[src/rtl/dnn_pkg.sv]
// Shared configuration, state encoding and row-count helpers for the
// DNN weight streamer.
package dnn_pkg;

  localparam int M_W_BitSize  = 16;
  localparam int MaxNumNerves = 6;
  localparam int NumLayers    = 4;
  localparam int ImageSize    = 16;
  localparam int AddrWidth    = 10;
  // Index 0 is the leftmost entry; LNN[NumLayers-1-k] is the nerve count of layer k.
  localparam int LNN [0:NumLayers-1] = '{2, 3, 5, 6};

  localparam int ROW_BUS_W = MaxNumNerves * M_W_BitSize;

  typedef enum logic [1:0] {IDLE, PRIME, STREAM, DONE} wstream_state_t;

  // Rows consumed by layer k: the flattened image for layer 0, otherwise one
  // row per nerve of the preceding layer.
  function automatic int layer_rows(input int k);
    if (k == 0) return ImageSize;
    return LNN[NumLayers - k];
  endfunction

  function automatic int layer_nerves(input int k);
    return LNN[NumLayers - 1 - k];
  endfunction

  function automatic int total_rows();
    int sum;
    sum = 0;
    for (int k = 0; k < NumLayers; k++) sum += layer_rows(k);
    return sum;
  endfunction

  function automatic int max_rows();
    int mx;
    mx = 0;
    for (int k = 0; k < NumLayers; k++)
      if (layer_rows(k) > mx) mx = layer_rows(k);
    return mx;
  endfunction

  localparam int TOTAL_ROWS = total_rows();
  localparam int LAYER_W    = $clog2(NumLayers);
  localparam int ROW_W      = $clog2(max_rows());
  localparam int CNT_W      = $clog2(TOTAL_ROWS + 1);

endpackage

[src/rtl/dnn_wstream_row_counter.sv]
// Layer / row-in-layer bookkeeping for the streamed burst. Advances once per
// output row and wraps back to layer 0 after the final row of the last layer.
// With DNN_WSTREAM_LANE_MASK_EN, also exports the layer of the row shown next.
module dnn_wstream_row_counter
  import dnn_pkg::*;
(
  input  logic               clk,
  input  logic               res,
  input  logic               adv_i,
`ifdef DNN_WSTREAM_LANE_MASK_EN
  output logic [LAYER_W-1:0] layer_next_o,
`endif
  output logic [LAYER_W-1:0] layer_o,
  output logic               first_o,
  output logic               last_row_o
);

  logic [LAYER_W-1:0] layer_q, layer_d;
  logic [ROW_W-1:0]   row_q, row_d;
  logic               layer_end;

  // Next-count logic: wrap row at the layer boundary, wrap layer after the last row.
  always_comb begin
    layer_d    = layer_q;
    row_d      = row_q;
    layer_end  = (row_q == ROW_W'(layer_rows(int'(layer_q)) - 1));
    last_row_o = layer_end && (layer_q == LAYER_W'(NumLayers - 1));
    if (adv_i) begin
      if (layer_end) begin
        row_d   = '0;
        layer_d = last_row_o ? '0 : layer_q + LAYER_W'(1);
      end else begin
        row_d = row_q + ROW_W'(1);
      end
    end
  end

  // Counter registers.
  always_ff @(posedge clk) begin
    if (res) begin
      layer_q <= '0;
      row_q   <= '0;
    end else begin
      layer_q <= layer_d;
      row_q   <= row_d;
    end
  end

  assign layer_o = layer_q;
  assign first_o = (row_q == '0);
`ifdef DNN_WSTREAM_LANE_MASK_EN
  assign layer_next_o = layer_d;
`endif

endmodule

[src/rtl/dnn_weight_streamer.sv]
// Weight-load transmitter: on start, reads TOTAL_ROWS consecutive rows from a
// 1-cycle-latency memory and emits them as one gap-free burst, with a consumer
// reset pulse the cycle before row 0 and a done pulse after the last row.
// Optional DNN_WSTREAM_LANE_MASK_EN zeroes lanes unused by the row's layer.
//
// state  | meaning
// IDLE   | waiting for start
// PRIME  | first read issued at base address
// STREAM | remaining reads issued, rows emitted
// DONE   | one-cycle completion pulse
module dnn_weight_streamer
  import dnn_pkg::*;
(
  input  logic                                    clk,
  input  logic                                    res,
  input  logic                                    start,
  input  logic [AddrWidth-1:0]                    base_addr,
  output logic                                    mem_rd_en,
  output logic [AddrWidth-1:0]                    mem_addr,
  input  logic [ROW_BUS_W-1:0]                    mem_rd_data,
  output logic                                    out_res_n,
  output logic                                    out_valid,
  output logic [MaxNumNerves-1:0][M_W_BitSize-1:0] out_weights,
  output logic [LAYER_W-1:0]                      out_layer,
  output logic                                    out_layer_first,
  output logic                                    busy,
  output logic                                    done
);

  for (genvar k = 0; k < NumLayers; k++) begin : g_cfg_chk
    if (layer_rows(k) == 0) begin : g_zero_rows
      $error("dnn_weight_streamer: layer with zero rows");
    end
    if (LNN[k] > MaxNumNerves) begin : g_too_many_nerves
      $error("dnn_weight_streamer: LNN entry exceeds MaxNumNerves");
    end
  end

  wstream_state_t state_q, state_d;
  logic [AddrWidth-1:0] addr_q, addr_d;
  logic [CNT_W-1:0]     cnt_q, cnt_d;
  logic                 pend_q;   // memory data for a read is on mem_rd_data this cycle
  logic                 valid_q;
  logic [MaxNumNerves-1:0][M_W_BitSize-1:0] weights_q, load_row;
  logic [LAYER_W-1:0]   layer;
  logic                 first, last_row;
`ifdef DNN_WSTREAM_LANE_MASK_EN
  logic [LAYER_W-1:0]   layer_next;
`endif

  dnn_wstream_row_counter u_row_cnt (
    .clk          (clk),
    .res          (res),
    .adv_i        (valid_q),
`ifdef DNN_WSTREAM_LANE_MASK_EN
    .layer_next_o (layer_next),
`endif
    .layer_o      (layer),
    .first_o      (first),
    .last_row_o   (last_row)
  );

  // Sequencing: issue TOTAL_ROWS reads, finish once the last row is on the bus.
  always_comb begin
    state_d   = state_q;
    addr_d    = addr_q;
    cnt_d     = cnt_q;
    mem_rd_en = 1'b0;
    done      = 1'b0;
    unique case (state_q)
      IDLE: begin
        if (start) begin
          addr_d  = base_addr;
          cnt_d   = '0;
          state_d = PRIME;
        end
      end
      PRIME: begin
        mem_rd_en = 1'b1;
        addr_d    = addr_q + AddrWidth'(1);
        cnt_d     = CNT_W'(1);
        state_d   = STREAM;
      end
      STREAM: begin
        if (cnt_q < CNT_W'(TOTAL_ROWS)) begin
          mem_rd_en = 1'b1;
          addr_d    = addr_q + AddrWidth'(1);
          cnt_d     = cnt_q + CNT_W'(1);
        end
        if (valid_q && last_row) state_d = DONE;
      end
      DONE: begin
        done    = 1'b1;
        state_d = IDLE;
      end
      default: state_d = IDLE;
    endcase
  end

  // Row about to be captured; the next row's layer decides which lanes survive.
  always_comb begin
    load_row = mem_rd_data;
`ifdef DNN_WSTREAM_LANE_MASK_EN
    for (int i = 0; i < MaxNumNerves; i++)
      if (i < MaxNumNerves - layer_nerves(int'(layer_next))) load_row[i] = '0;
`endif
  end

  // State, address, read pipeline and row register.
  always_ff @(posedge clk) begin
    if (res) begin
      state_q   <= IDLE;
      addr_q    <= '0;
      cnt_q     <= '0;
      pend_q    <= 1'b0;
      valid_q   <= 1'b0;
      weights_q <= '0;
    end else begin
      state_q <= state_d;
      addr_q  <= addr_d;
      cnt_q   <= cnt_d;
      pend_q  <= mem_rd_en;
      valid_q <= pend_q;
      if (pend_q) weights_q <= load_row;
    end
  end

  assign mem_addr        = mem_rd_en ? addr_q : '0;
  // First data beat is in flight but nothing shown yet: the cycle before row 0.
  assign out_res_n       = !(pend_q && !valid_q);
  assign out_valid       = valid_q;
  assign out_weights     = weights_q;
  assign out_layer       = valid_q ? layer : '0;
  assign out_layer_first = valid_q && first;
  assign busy            = (state_q != IDLE);

endmodule
[config.mk]
export PLATFORM = ihp-sg13g2
export DESIGN_NAME = dnn_weight_streamer
export DESIGN_NICKNAME = d
export VERILOG_FILES = /design/src/rtl/dnn_pkg.sv /design/src/rtl/dnn_wstream_row_counter.sv /design/src/rtl/dnn_weight_streamer.sv
export SDC_FILE = /design/constraint.sdc
export NUM_CORES = 1
export LEC_CHECK = 0
export BUFFER_PORTS_ARGS = -buffer_cell sg13g2_buf_4
export CORE_MARGIN = 24
export CORE_UTILIZATION = 45
export DETAILED_ROUTE_END_ITERATION = 12
export HOLD_SLACK_MARGIN = 0.05
export PLACE_DENSITY = 0.8
export SLEW_MARGIN = 40
export SYNTH_ARGS = -nofsm -noshare
export SYNTH_HDL_FRONTEND = slang
export SYNTH_SLANG_ARGS = --single-unit
[constraint.sdc]
create_clock -name clk -period 1.4 [get_ports clk]
set_clock_uncertainty 0.2 [all_clocks]
set_input_delay 0.14 -clock clk [delete_from_list [all_inputs] [get_ports clk]]
set_output_delay 0.14 -clock clk [all_outputs]
set_load 0.01 [all_outputs]
==> results of run 1 <==
-- layout make-up --
class,count,area share
Clock inverter,7,0.002105
Timing Repair Buffer,426,0.3208
Sequential cell,121,0.3278
Clock buffer,49,0.08312
Tie cell,121,0.04853
Inverter,11,0.003409
Multi-Input combinational cell,430,0.2143
-- critical path, delay by kind of cell (launching register included) --
kind | cells | cell delay [ns]
simple gates | 4 | 0.39
buf+inv | 2 | 0.18
flops | 1 | 0.18
-- timing repair --
action                                 4_1_cts  5_1_grt
endpoints found under the hold margin      119        0
resized for setup                            7       18
setup endpoints to repair                   16       27
pin swaps                                    4       12
hold buffers                               114        0
setup buffers                                8        8
-- metal layers --
metal   vias to the layer above  track usage  share of wire
Metal5                        -            0        0.00057
Metal1                     3090            -              -
Metal4                        4     0.002253          0.034
Metal3                      172       0.1583           0.42
Metal2                     2801       0.2814           0.55
-- synth_stat cells (all sizes together) --
cell | n | share of area
and3 | 1 | 0.0012
nand3 | 4 | 0.0035
nor4 | 2 | 0.0021
and4 | 2 | 0.0028
or2 | 5 | 0.0044
a221oi | 2 | 0.0028
nor2 | 20 | 0.014
nand2 | 106 | 0.075
a22oi | 5 | 0.0053
nand3b | 2 | 0.0025
nand4 | 7 | 0.0074
nor3 | 10 | 0.0095
a21oi | 113 | 0.10
o21ai | 13 | 0.011
nand2b | 99 | 0.087
a21o | 3 | 0.0037
nor2b | 20 | 0.019
xnor2 | 6 | 0.0085
tiehi | 1 | 0.00070
inv | 11 | 0.0058
and2 | 5 | 0.0044
buf | 51 | 0.047
dfrbpq | 121 | 0.58
xor2 | 5 | 0.0070
-- cell families (layout without fill, tap and decap cells) --
group                  after synthesis  count (layout)  synth area share
AO/OA/AOI/OAI                      136             136            0.1233
AND/OR/NAND/NOR                    283             283            0.2325
other                                1             121         0.0007046
flip-flops                         121             121            0.5755
buffers and inverters               62             493           0.05249
XOR/XNOR                            11              11           0.01550
-- worst paths after layout --
path,end,from,slack [ns],cells past startpoint
max,mem_addr[5],cnt_q[1],-0.05,6
min reg2reg,cnt_q[4],cnt_q[4],0.09,2
max reg2reg,addr_q[4],cnt_q[1],0.04,7
min,cnt_q[4],cnt_q[4],0.09,2
-- state kept, by name (all words and copies together), names as in the netlist --
name / count
out_weights: 96
addr_q: 10
cnt_q: 5
u_row_cnt.row_q: 4
state_q: 2
u_row_cnt.layer_o: 2
out_valid: 1
pend_q: 1
-- report_power, final --
group,internal [W],total (W),switching [W]
registers,0.00494,0.00503,0.0000939
logic,0.000752,0.00129,0.000533
clock network,0.00339,0.00476,0.00136
-- through the flow --
step                instances  hold slack [ns]
floorplan                 734          0.04466
global placement          980          0.08089
detailed placement        980          0.09259
CTS                      1158          0.09983
global route             1165           0.1150
finish                   1165          0.09373
==> run metrics, run 1 <==
run status=complete, but fails checks; violated checks=fanout limit, setup timing; worst path cell trace=nand4_1, nand2_1, and2_2, buf_8, nor2b_2, buf_4; nature of the critical path endpoint=output port; worst vdd ir=15.16 mV; summed instance area of the synthesized netlist=10300 um^2; height of the die=199.3 um; Metal4 wire len=1088 um; average cell area after synthesis=16.78 um^2; RD Place Congestion=0.6129; leakage component of the power=466.2 nW; Pins Over Slew Limit=0; Antenna Cells=0; P per Cell Area=611.8 nW/um^2; Core Rows=39; routed wire length on Metal3=13250 um; Initial DRT Pass Iterations=5; ratio of cells with drive above 1 in the final layout=0.2644; root buffer selected by CTS=sg13g2_buf_8; antenna violations before repair=0; total half-perimeter wirelength after legalization and detailed placement=20090 um; commonest cells after routing, fill and taps aside=223 x sg13g2_buf_4, 121 x sg13g2_tiehi, 119 x sg13g2_dfrbpq_1, 113 x sg13g2_dlygate4sd3_1, 112 x sg13g2_a21oi_1; post-layout net count=1269; core area=22290 um^2; Die Footprint=39720 um^2; Yosys warning total=1; via count of the first global-routing pass=6222; wire length of the first global-routing pass=47140 um; final hold violations=0; Routed WL=31800 um; deepest clock path buffer count=3; Critical Path Fanout Max=8; Clk Latency, worst-skew pair=0.36 ns; setup repair after global routing missed its margin=yes; total power after layout=0.01107 W; worst slack at placement=-0.005811 ns; starting density of the core=0.4621; highest clock rate=689.1 MHz; class of the tightest hold or removal check=reg2reg; post-synthesis sequential element count=121; Reg area=5931 um^2; routed vias=6067; maximum cell stage delay along the critical path=0.18 ns; Unique masters post-synth=31; Starting DRT DRC Count=355; total negative slack=-0.4886 ns; cell area after placement=14500 um^2; relative area change from synthesis to final layout=75.69%; number of tapcells=0; total routing resource utilization after global routing=0.1070; DRT antenna net count=0; Routed Metal2 length=17450 um; number of buffers created by CTS=49; Max H-tree Level=5; synthesized netlist cell count=614; final worst path period share=1.037; clock-pin slew reported for the worst setup and hold paths after clock tree synthesis=0.02 ns; number of filler cells placed in the layout=761; leading cell type in the layout, fill and taps excluded=sg13g2_buf_4; max-cap violations=0; worst setup margin=-0.05124 ns; crit path max-delay cell type=sg13g2_dfrbpq_1; max-slew headroom at the worst pin=0.9106; sequential fraction of the synthesis area=0.5755; area of the multi-input gates=3877 um^2; TritonCTS clock tree=done; count of port buffers added during placement=222; element type at the critical path start=register; WP data required=1.06 ns; Avg WL per Cell=27.30 um; overall overflow remaining after global route=0; fin crit period=1.451 ns; clock sink count=121; pins over their fanout limit=1; detailed-route DRC error count=0; Design Area, Final=18100 um^2; Horiz. Die Dim=199.3 um; vias per inst=5.208; critical path class=reg2out; largest net degree at the start of global routing=17; utilization of the core after routing=0.8119; CP Data Arrival Time=1.11 ns; Slew @ Worst Pin=0.2242 ns; number of I/O pins=223; final count of negative-setup-slack endpoints=11
Note: power is estimated with default switching activity, not from simulation.
==> run 2, diff against run 1 <==
- CORE_ASPECT_RATIO: unset -> 2
- GPL_TIMING_DRIVEN: unset -> 0
==> run 2 against run 1 <==
The run still ends with fanout limit, setup timing unresolved. Power is 3.0% higher. Final cell count is 2.9% higher. Combinational power increased by 22%. Non-clock buffer count is 34 higher. Worst setup slack worse by 0.080 ns. Largest power group unchanged. Highest routed layer unchanged.
==> run metrics, run 2 (same netlist as run 1, synthesis figures left out) <==
run status=complete, but fails checks; violated checks=fanout limit, setup timing; largest net degree at the start of global routing=17 (unchanged); CP Data Arrival Time=1.19 ns (+0.08 ns); final hold violations=0 (unchanged); utilization of the core after routing=0.8525 (+0.04061); ratio of cells with drive above 1 in the final layout=0.2802 (+0.01586); nature of the critical path endpoint=output port; worst vdd ir=14.56 mV (-3.9%); combinational power share=0.137 (+0.021); overall overflow remaining after global route=0 (unchanged); relative area change from synthesis to final layout=83.35%; final cell count without fillers=1199 (+2.9%); class of the tightest hold or removal check=in2reg; max-slew headroom at the worst pin=0.8742 (-0.03645); pins over their fanout limit=1 (unchanged); Antenna Cells=0 (unchanged); internal portion of total power=0.009245 W (+1.8%); final count of negative-setup-slack endpoints=13 (+2); routed vias=6659 (+9.8%); post-layout net count=1303 (+2.7%); Clk network pwr share=0.422 (-0.008); Initial DRT Pass Iterations=5 (unchanged); worst slack at placement=-0.1760 ns (-0.1702 ns); worst setup margin=-0.1317 ns (-0.08043 ns); element type at the critical path start=register; max FFs per register=96 (unchanged); switching share of total power=0.1894 (+0.009594); Core Rows=55 (+41%); height of the die=262.0 um (+31%); leading cell type in the layout, fill and taps excluded=sg13g2_buf_4; number of I/O pins=223 (unchanged); root buffer selected by CTS=sg13g2_buf_8; number of buffers created by CTS=49 (unchanged); Pins Over Slew Limit=0 (unchanged); max-cap violations=0 (unchanged); Critical Path Fanout Max=8 (unchanged); Reg power frac=0.441 (-0.013); antenna violations before repair=0 (unchanged); Horiz. Die Dim=155.0 um (-22%); clock-pin slew reported for the worst setup and hold paths after clock tree synthesis=0.02 ns (about the same); wire length of the first global-routing pass=52500 um (+11%); number of cells in the design after placement=995 (+1.5%); Starting DRT DRC Count=585 (+65%); fin crit period=1.532 ns (+0.08043 ns); Avg WL per Cell=31.32 um (+15%); Routed WL=37550 um (+18%); total routing resource utilization after global routing=0.1204 (+0.01338); Die Footprint=40600 um^2 (+2.2%); total half-perimeter wirelength after legalization and detailed placement=23470 um (+17%); power spent charging and discharging nets=0.002160 W (+8.5%); clock sink count=121 (unchanged); leakage component of the power=437.8 nW (-6.1%); via count of the first global-routing pass=6476 (+4.1%); P per Cell Area=603.9 nW/um^2 (-1.3%); RD Place Congestion=0.5955 (-2.8%); TritonCTS clock tree=done; core area=22150 um^2 (-0.61%); detailed-route DRC error count=0 (unchanged); count of port buffers added during placement=221 (-0.45%); Max H-tree Level=5 (unchanged); number of tapcells=0 (unchanged); DRT antenna net count=0 (unchanged); number of filler cells placed in the layout=654 (-14%); critical path class=reg2out; vias per inst=5.554 (+6.6%); highest clock rate=652.9 MHz (-5.3%); final worst path period share=1.094 (+0.05745); setup repair after global routing missed its margin=yes; WP data required=1.06 ns (about the same); Clk Latency, worst-skew pair=0.37 ns (about the same); deepest clock path buffer count=3 (unchanged); starting density of the core=0.4649 (+0.002839); commonest cells after routing, fill and taps aside=222 x sg13g2_buf_4, 121 x sg13g2_tiehi, 116 x sg13g2_dlygate4sd3_1, 113 x sg13g2_dfrbpq_1, 109 x sg13g2_a21oi_1; Slew @ Worst Pin=0.3156 ns (+0.09139 ns)
[run 2: path summary, 6_finish.rpt]
kind | start | end | slack, ns | cells after the start
hold reg to reg | cnt_q[4] | cnt_q[4] | 0.10 | 2
setup / recovery | state_q[1] | mem_addr[5] | -0.13 | 7
setup reg to reg | state_q[1] | addr_q[7] | -0.02 | 8
hold / removal | res | out_weights[95] | 0.07 | 4
[run 2: repair_timing]
| item | CTS | global route |
|---|---|---|
| pin swaps | 4 | 20 |
| endpoints found under the hold margin | 111 | 0 |
| hold buffers | 116 | 0 |
| setup buffers | 17 | 20 |
| resized for setup | 44 | 41 |
| setup endpoints to repair | 89 | 80 |
[run 2: routing by layer]
layer	up-vias	track usage	routed length [um]
Metal4	2	0.004769	2186
Metal5	-	0	12
Metal2	3218	0.3301	20520
Metal3	287	0.1652	14840
Metal1	3152	-	-
[run 2: per-stage QoR]
stage / total power, W / setup TNS (ns) / hold WS, ns / cell area, um^2
CTS: 0.01113 / -1.018 / 0.06508 / 18410
global route: 0.01170 / -2.288 / 0.07942 / 18890
floorplan: 0.005524 / 0 / 0.04466 / 11170
detailed placement: 0.006095 / -4.147 / 0.08392 / 14670
finish: 0.01141 / -1.303 / 0.06667 / 18890
global placement: 0.006032 / 0 / 0.07797 / 14380
[run 2: final cells by class]
class                           instances  area (um^2)  area share
Sequential cell                       121         5942      0.3146
Multi-Input combinational cell        430         3921      0.2076
Tie cell                              121        878.2     0.04650
Buffer                                 47        567.9     0.03007
Clock buffer                           49         1504     0.07964
Inverter                               11        63.50    0.003362
Clock inverter                          7        38.10    0.002017
Timing Repair Buffer                  413         5971      0.3162
[run 2: worst max-delay path, stage by stage (launching register included)]
cell	delay (ns)
sg13g2_dfrbpq_2	0.19
sg13g2_nor2b_2	0.11
sg13g2_nand2_1	0.07
sg13g2_and2_2	0.11
sg13g2_buf_8	0.09
sg13g2_buf_16	0.08
sg13g2_nor2b_1	0.07
sg13g2_buf_4	0.11
[run 2: power by group through the flow]
stage | registers [W] | clock network [W] | logic, W
final | 0.00502 | 0.00482 | 0.00157
after global routing | 0.00503 | 0.00501 | 0.00166
after CTS | 0.00501 | 0.00477 | 0.00135
after detailed placement | 0.00504 | 0 | 0.00105
after global placement | 0.00504 | 0 | 0.000995
after floorplan | 0.00505 | 0 | 0.000472
==> run 3, diff against run 2 <==
- CORE_UTILIZATION: 45 -> 32
- PLACE_DENSITY: 0.8 -> 0.61
- SKIP_CTS_REPAIR_TIMING: unset -> 1
==> run 3 against run 2 <==
The flow still finishes with violations (fanout limit, setup timing). Maximum frequency decreased by 0.48%. Sequential share of layout area increased by 0.27 points. Count of clock-buffer cells in the layout unchanged. Sequential cell count unchanged. Design area decreased by 0.89%. Clock power decreased by 1%. Non-clock buffer count decreased by 5. Sequential power about the same. Register-to-register slack got worse by 0.05 ns. Combinational power decreased by 6%. Power decreased by 1.5%. Via count decreased by 11%. Critical endpoint is now mem_addr[2]. Largest cell class unchanged. Highest routed layer unchanged.
==> run metrics, run 3 (same netlist as run 1, synthesis figures left out) <==
launch point of the worst reg-to-reg path=state_q[1]; pins over their fanout limit=1 (unchanged); overall overflow remaining after global route=0 (unchanged); core area=31610 um^2 (+43%); crit path max-delay cell type=sg13g2_dfrbpq_2; highest clock rate=649.8 MHz (-0.48%); total half-perimeter wirelength after legalization and detailed placement=23700 um (+0.98%); number of buffers created by CTS=49 (unchanged); path depth of the worst reg2reg path=13 (+5); max-cap violations=0 (unchanged); hold path startpoint=res; ratio of cells with drive above 1 in the final layout=0.2789 (-0.001339); commonest cells after routing, fill and taps aside=224 x sg13g2_buf_4, 121 x sg13g2_tiehi, 114 x sg13g2_dfrbpq_1, 109 x sg13g2_dlygate4sd3_1, 107 x sg13g2_a21oi_1; Antenna Cells=0 (unchanged); detailed-route DRC error count=0 (unchanged); cell area after placement=14670 um^2 (unchanged); endpoint of the worst-slack reg-to-reg timing path=cnt_q[0]; number of I/O pins=223 (unchanged); fin crit period=1.539 ns (+0.007381 ns); cell with the most instances on the worst path=sg13g2_buf_8; antenna violations before repair=0 (unchanged); WP data required=1.06 ns (about the same); total routing resource utilization after global routing=0.07460 (-0.04583); flop-to-flop setup slack=-0.07 ns (-0.05 ns); post-layout net count=1298 (-0.38%); area of the multi-input gates=3901 um^2 (-0.51%); height of the die=301.7 um (+15%); worst vdd ir=9.217 mV (-37%); routed vias=5937 (-11%); via count of the first global-routing pass=5565 (-14%); number of buffers and inverters on the critical path=3 (unchanged); routed wire length on Metal3=13010 um (-12%); final hold violations=0 (unchanged); RD Place Congestion=0.5554 (-6.7%); run status=complete, but fails checks; Routed Metal2 length=18320 um (-11%); number of filler cells placed in the layout=1688 (+160%); count of port buffers added during placement=221 (unchanged); Clk Latency, worst-skew pair=0.37 ns (about the same); max FFs per register=96 (unchanged); CP Data Arrival Time=1.20 ns (about the same); Reg area=5940 um^2 (about the same); Initial DRT Pass Iterations=4 (-1); maximum cell stage delay along the critical path=0.20 ns (about the same); Horiz. Die Dim=174.9 um (+13%); max-slew headroom at the worst pin=0.8910 (+0.01685); Pins Over Slew Limit=0 (unchanged); worst path cell trace=nand4_1, nand2_1, and2_2, buf_8, buf_16, nor2b_2, buf_8; number of tapcells=0 (unchanged); leading cell type in the layout, fill and taps excluded=sg13g2_buf_4; hold-critical path depth=4 (unchanged); Core Rows=66 (+20%); violated checks=fanout limit, setup timing; clock sink count=121 (unchanged); vias per inst=4.972 (-10%); Die Footprint=52760 um^2 (+30%); wire length of the first global-routing pass=42420 um (-19%); final count of negative-setup-slack endpoints=15 (+2); worst setup margin=-0.1390 ns (-0.007381 ns); leakage component of the power=980.9 nW (+120%); utilization of the core after routing=0.5921 (-0.2604); nature of the critical path endpoint=output port; final worst path period share=1.099 (+0.005272); setup repair after global routing missed its margin=yes; largest net degree at the start of global routing=17 (unchanged); root buffer selected by CTS=sg13g2_buf_8; Max H-tree Level=5 (unchanged); class of the tightest hold or removal check=in2reg; crit-path leading delay family=simple AND/OR/NAND/NOR gates; worst hold endpoint=out_weights[66]; starting density of the core=0.3258 (-0.1391); Critical Path Fanout Max=8 (unchanged); Design Area, Final=18720 um^2 (-0.89%); element type at the critical path start=register; clock-pin slew reported for the worst setup and hold paths after clock tree synthesis=0.02 ns (about the same); Starting DRT DRC Count=294 (-50%); critical path class=reg2out; P per Cell Area=600.3 nW/um^2 (-0.59%); Slew @ Worst Pin=0.2733 ns (-0.04225 ns); relative area change from synthesis to final layout=81.72%; TritonCTS clock tree=done; deepest clock path buffer count=3 (unchanged); Avg WL per Cell=26.82 um (-14%); Routed WL=32020 um (-15%); Metal4 wire len=688 um (-69%); DRT antenna net count=0 (unchanged)
## run 3: area by class of cell
class | count | share of cell area
clock inverters | 7 | 0.002036
tie cells | 121 | 0.04692
multi-input cells | 430 | 0.2084
inverters | 11 | 0.003296
clock buffers | 49 | 0.08036
plain buffers | 48 | 0.02995
flip-flops and latches | 121 | 0.3174
repair buffers | 407 | 0.3117
## run 3: metrics by stage
step	hold slack [ns]	instances	worst slack [ns]	TNS (ns)	power, W
6_report	0.03502	1194	-0.1390	-1.386	0.01124
5_1_grt	0.06649	1194	-0.2272	-3.162	0.01162
4_1_cts	-0.2856	1051	-0.4870	-8.586	0.01090
3_5_place_dp	0.08461	995	-0.3362	-10.80	0.006102
3_3_place_gp	0.07794	955	0.04075	0	0.006053
2_1_floorplan	0.04466	734	0.2097	0	0.005524
## run 3: how the worst max path moves through the flow
| stage | start | end | depth (start not counted) |
|---|---|---|---|
| floorplan | u_row_cnt.layer_o[1] | u_row_cnt.layer_o[0] | 6 |
| global placement | cnt_q[2] | addr_q[7] | 6 |
| detailed placement | res | u_row_cnt.layer_o[0] | 7 |
| CTS | pend_q | out_res_n | 7 |
| global route | cnt_q[2] | mem_addr[2] | 7 |
| finish | cnt_q[2] | mem_addr[2] | 7 |
## run 3: worst reg2reg max path: cells and delay by family, from the launching register on
family                 cells  stage delay (ns)
flip-flops                 1             0.20
buffers and inverters      9             0.58
AND/OR/NAND/NOR            2             0.18
AO/OA/AOI/OAI              2             0.17
## run 3: where the power goes
part / total, W / switching, W / internal [W]
Clock: 0.00475 / 0.00136 / 0.00340
Sequential: 0.00502 / 0.0000803 / 0.00494
Combinational: 0.00147 / 0.000579 / 0.000886
Total: 0.0112 / 0.00202 / 0.00922
## run 3: per-layer routing
metal | part of all wire | up-vias | track usage
Metal1 | - | 3151 | -
Metal2 | 0.57 | 2697 | 0.1979
Metal3 | 0.41 | 87 | 0.1095
Metal4 | 0.021 | 2 | 0.001272
Metal5 | 0.000031 | - | 0
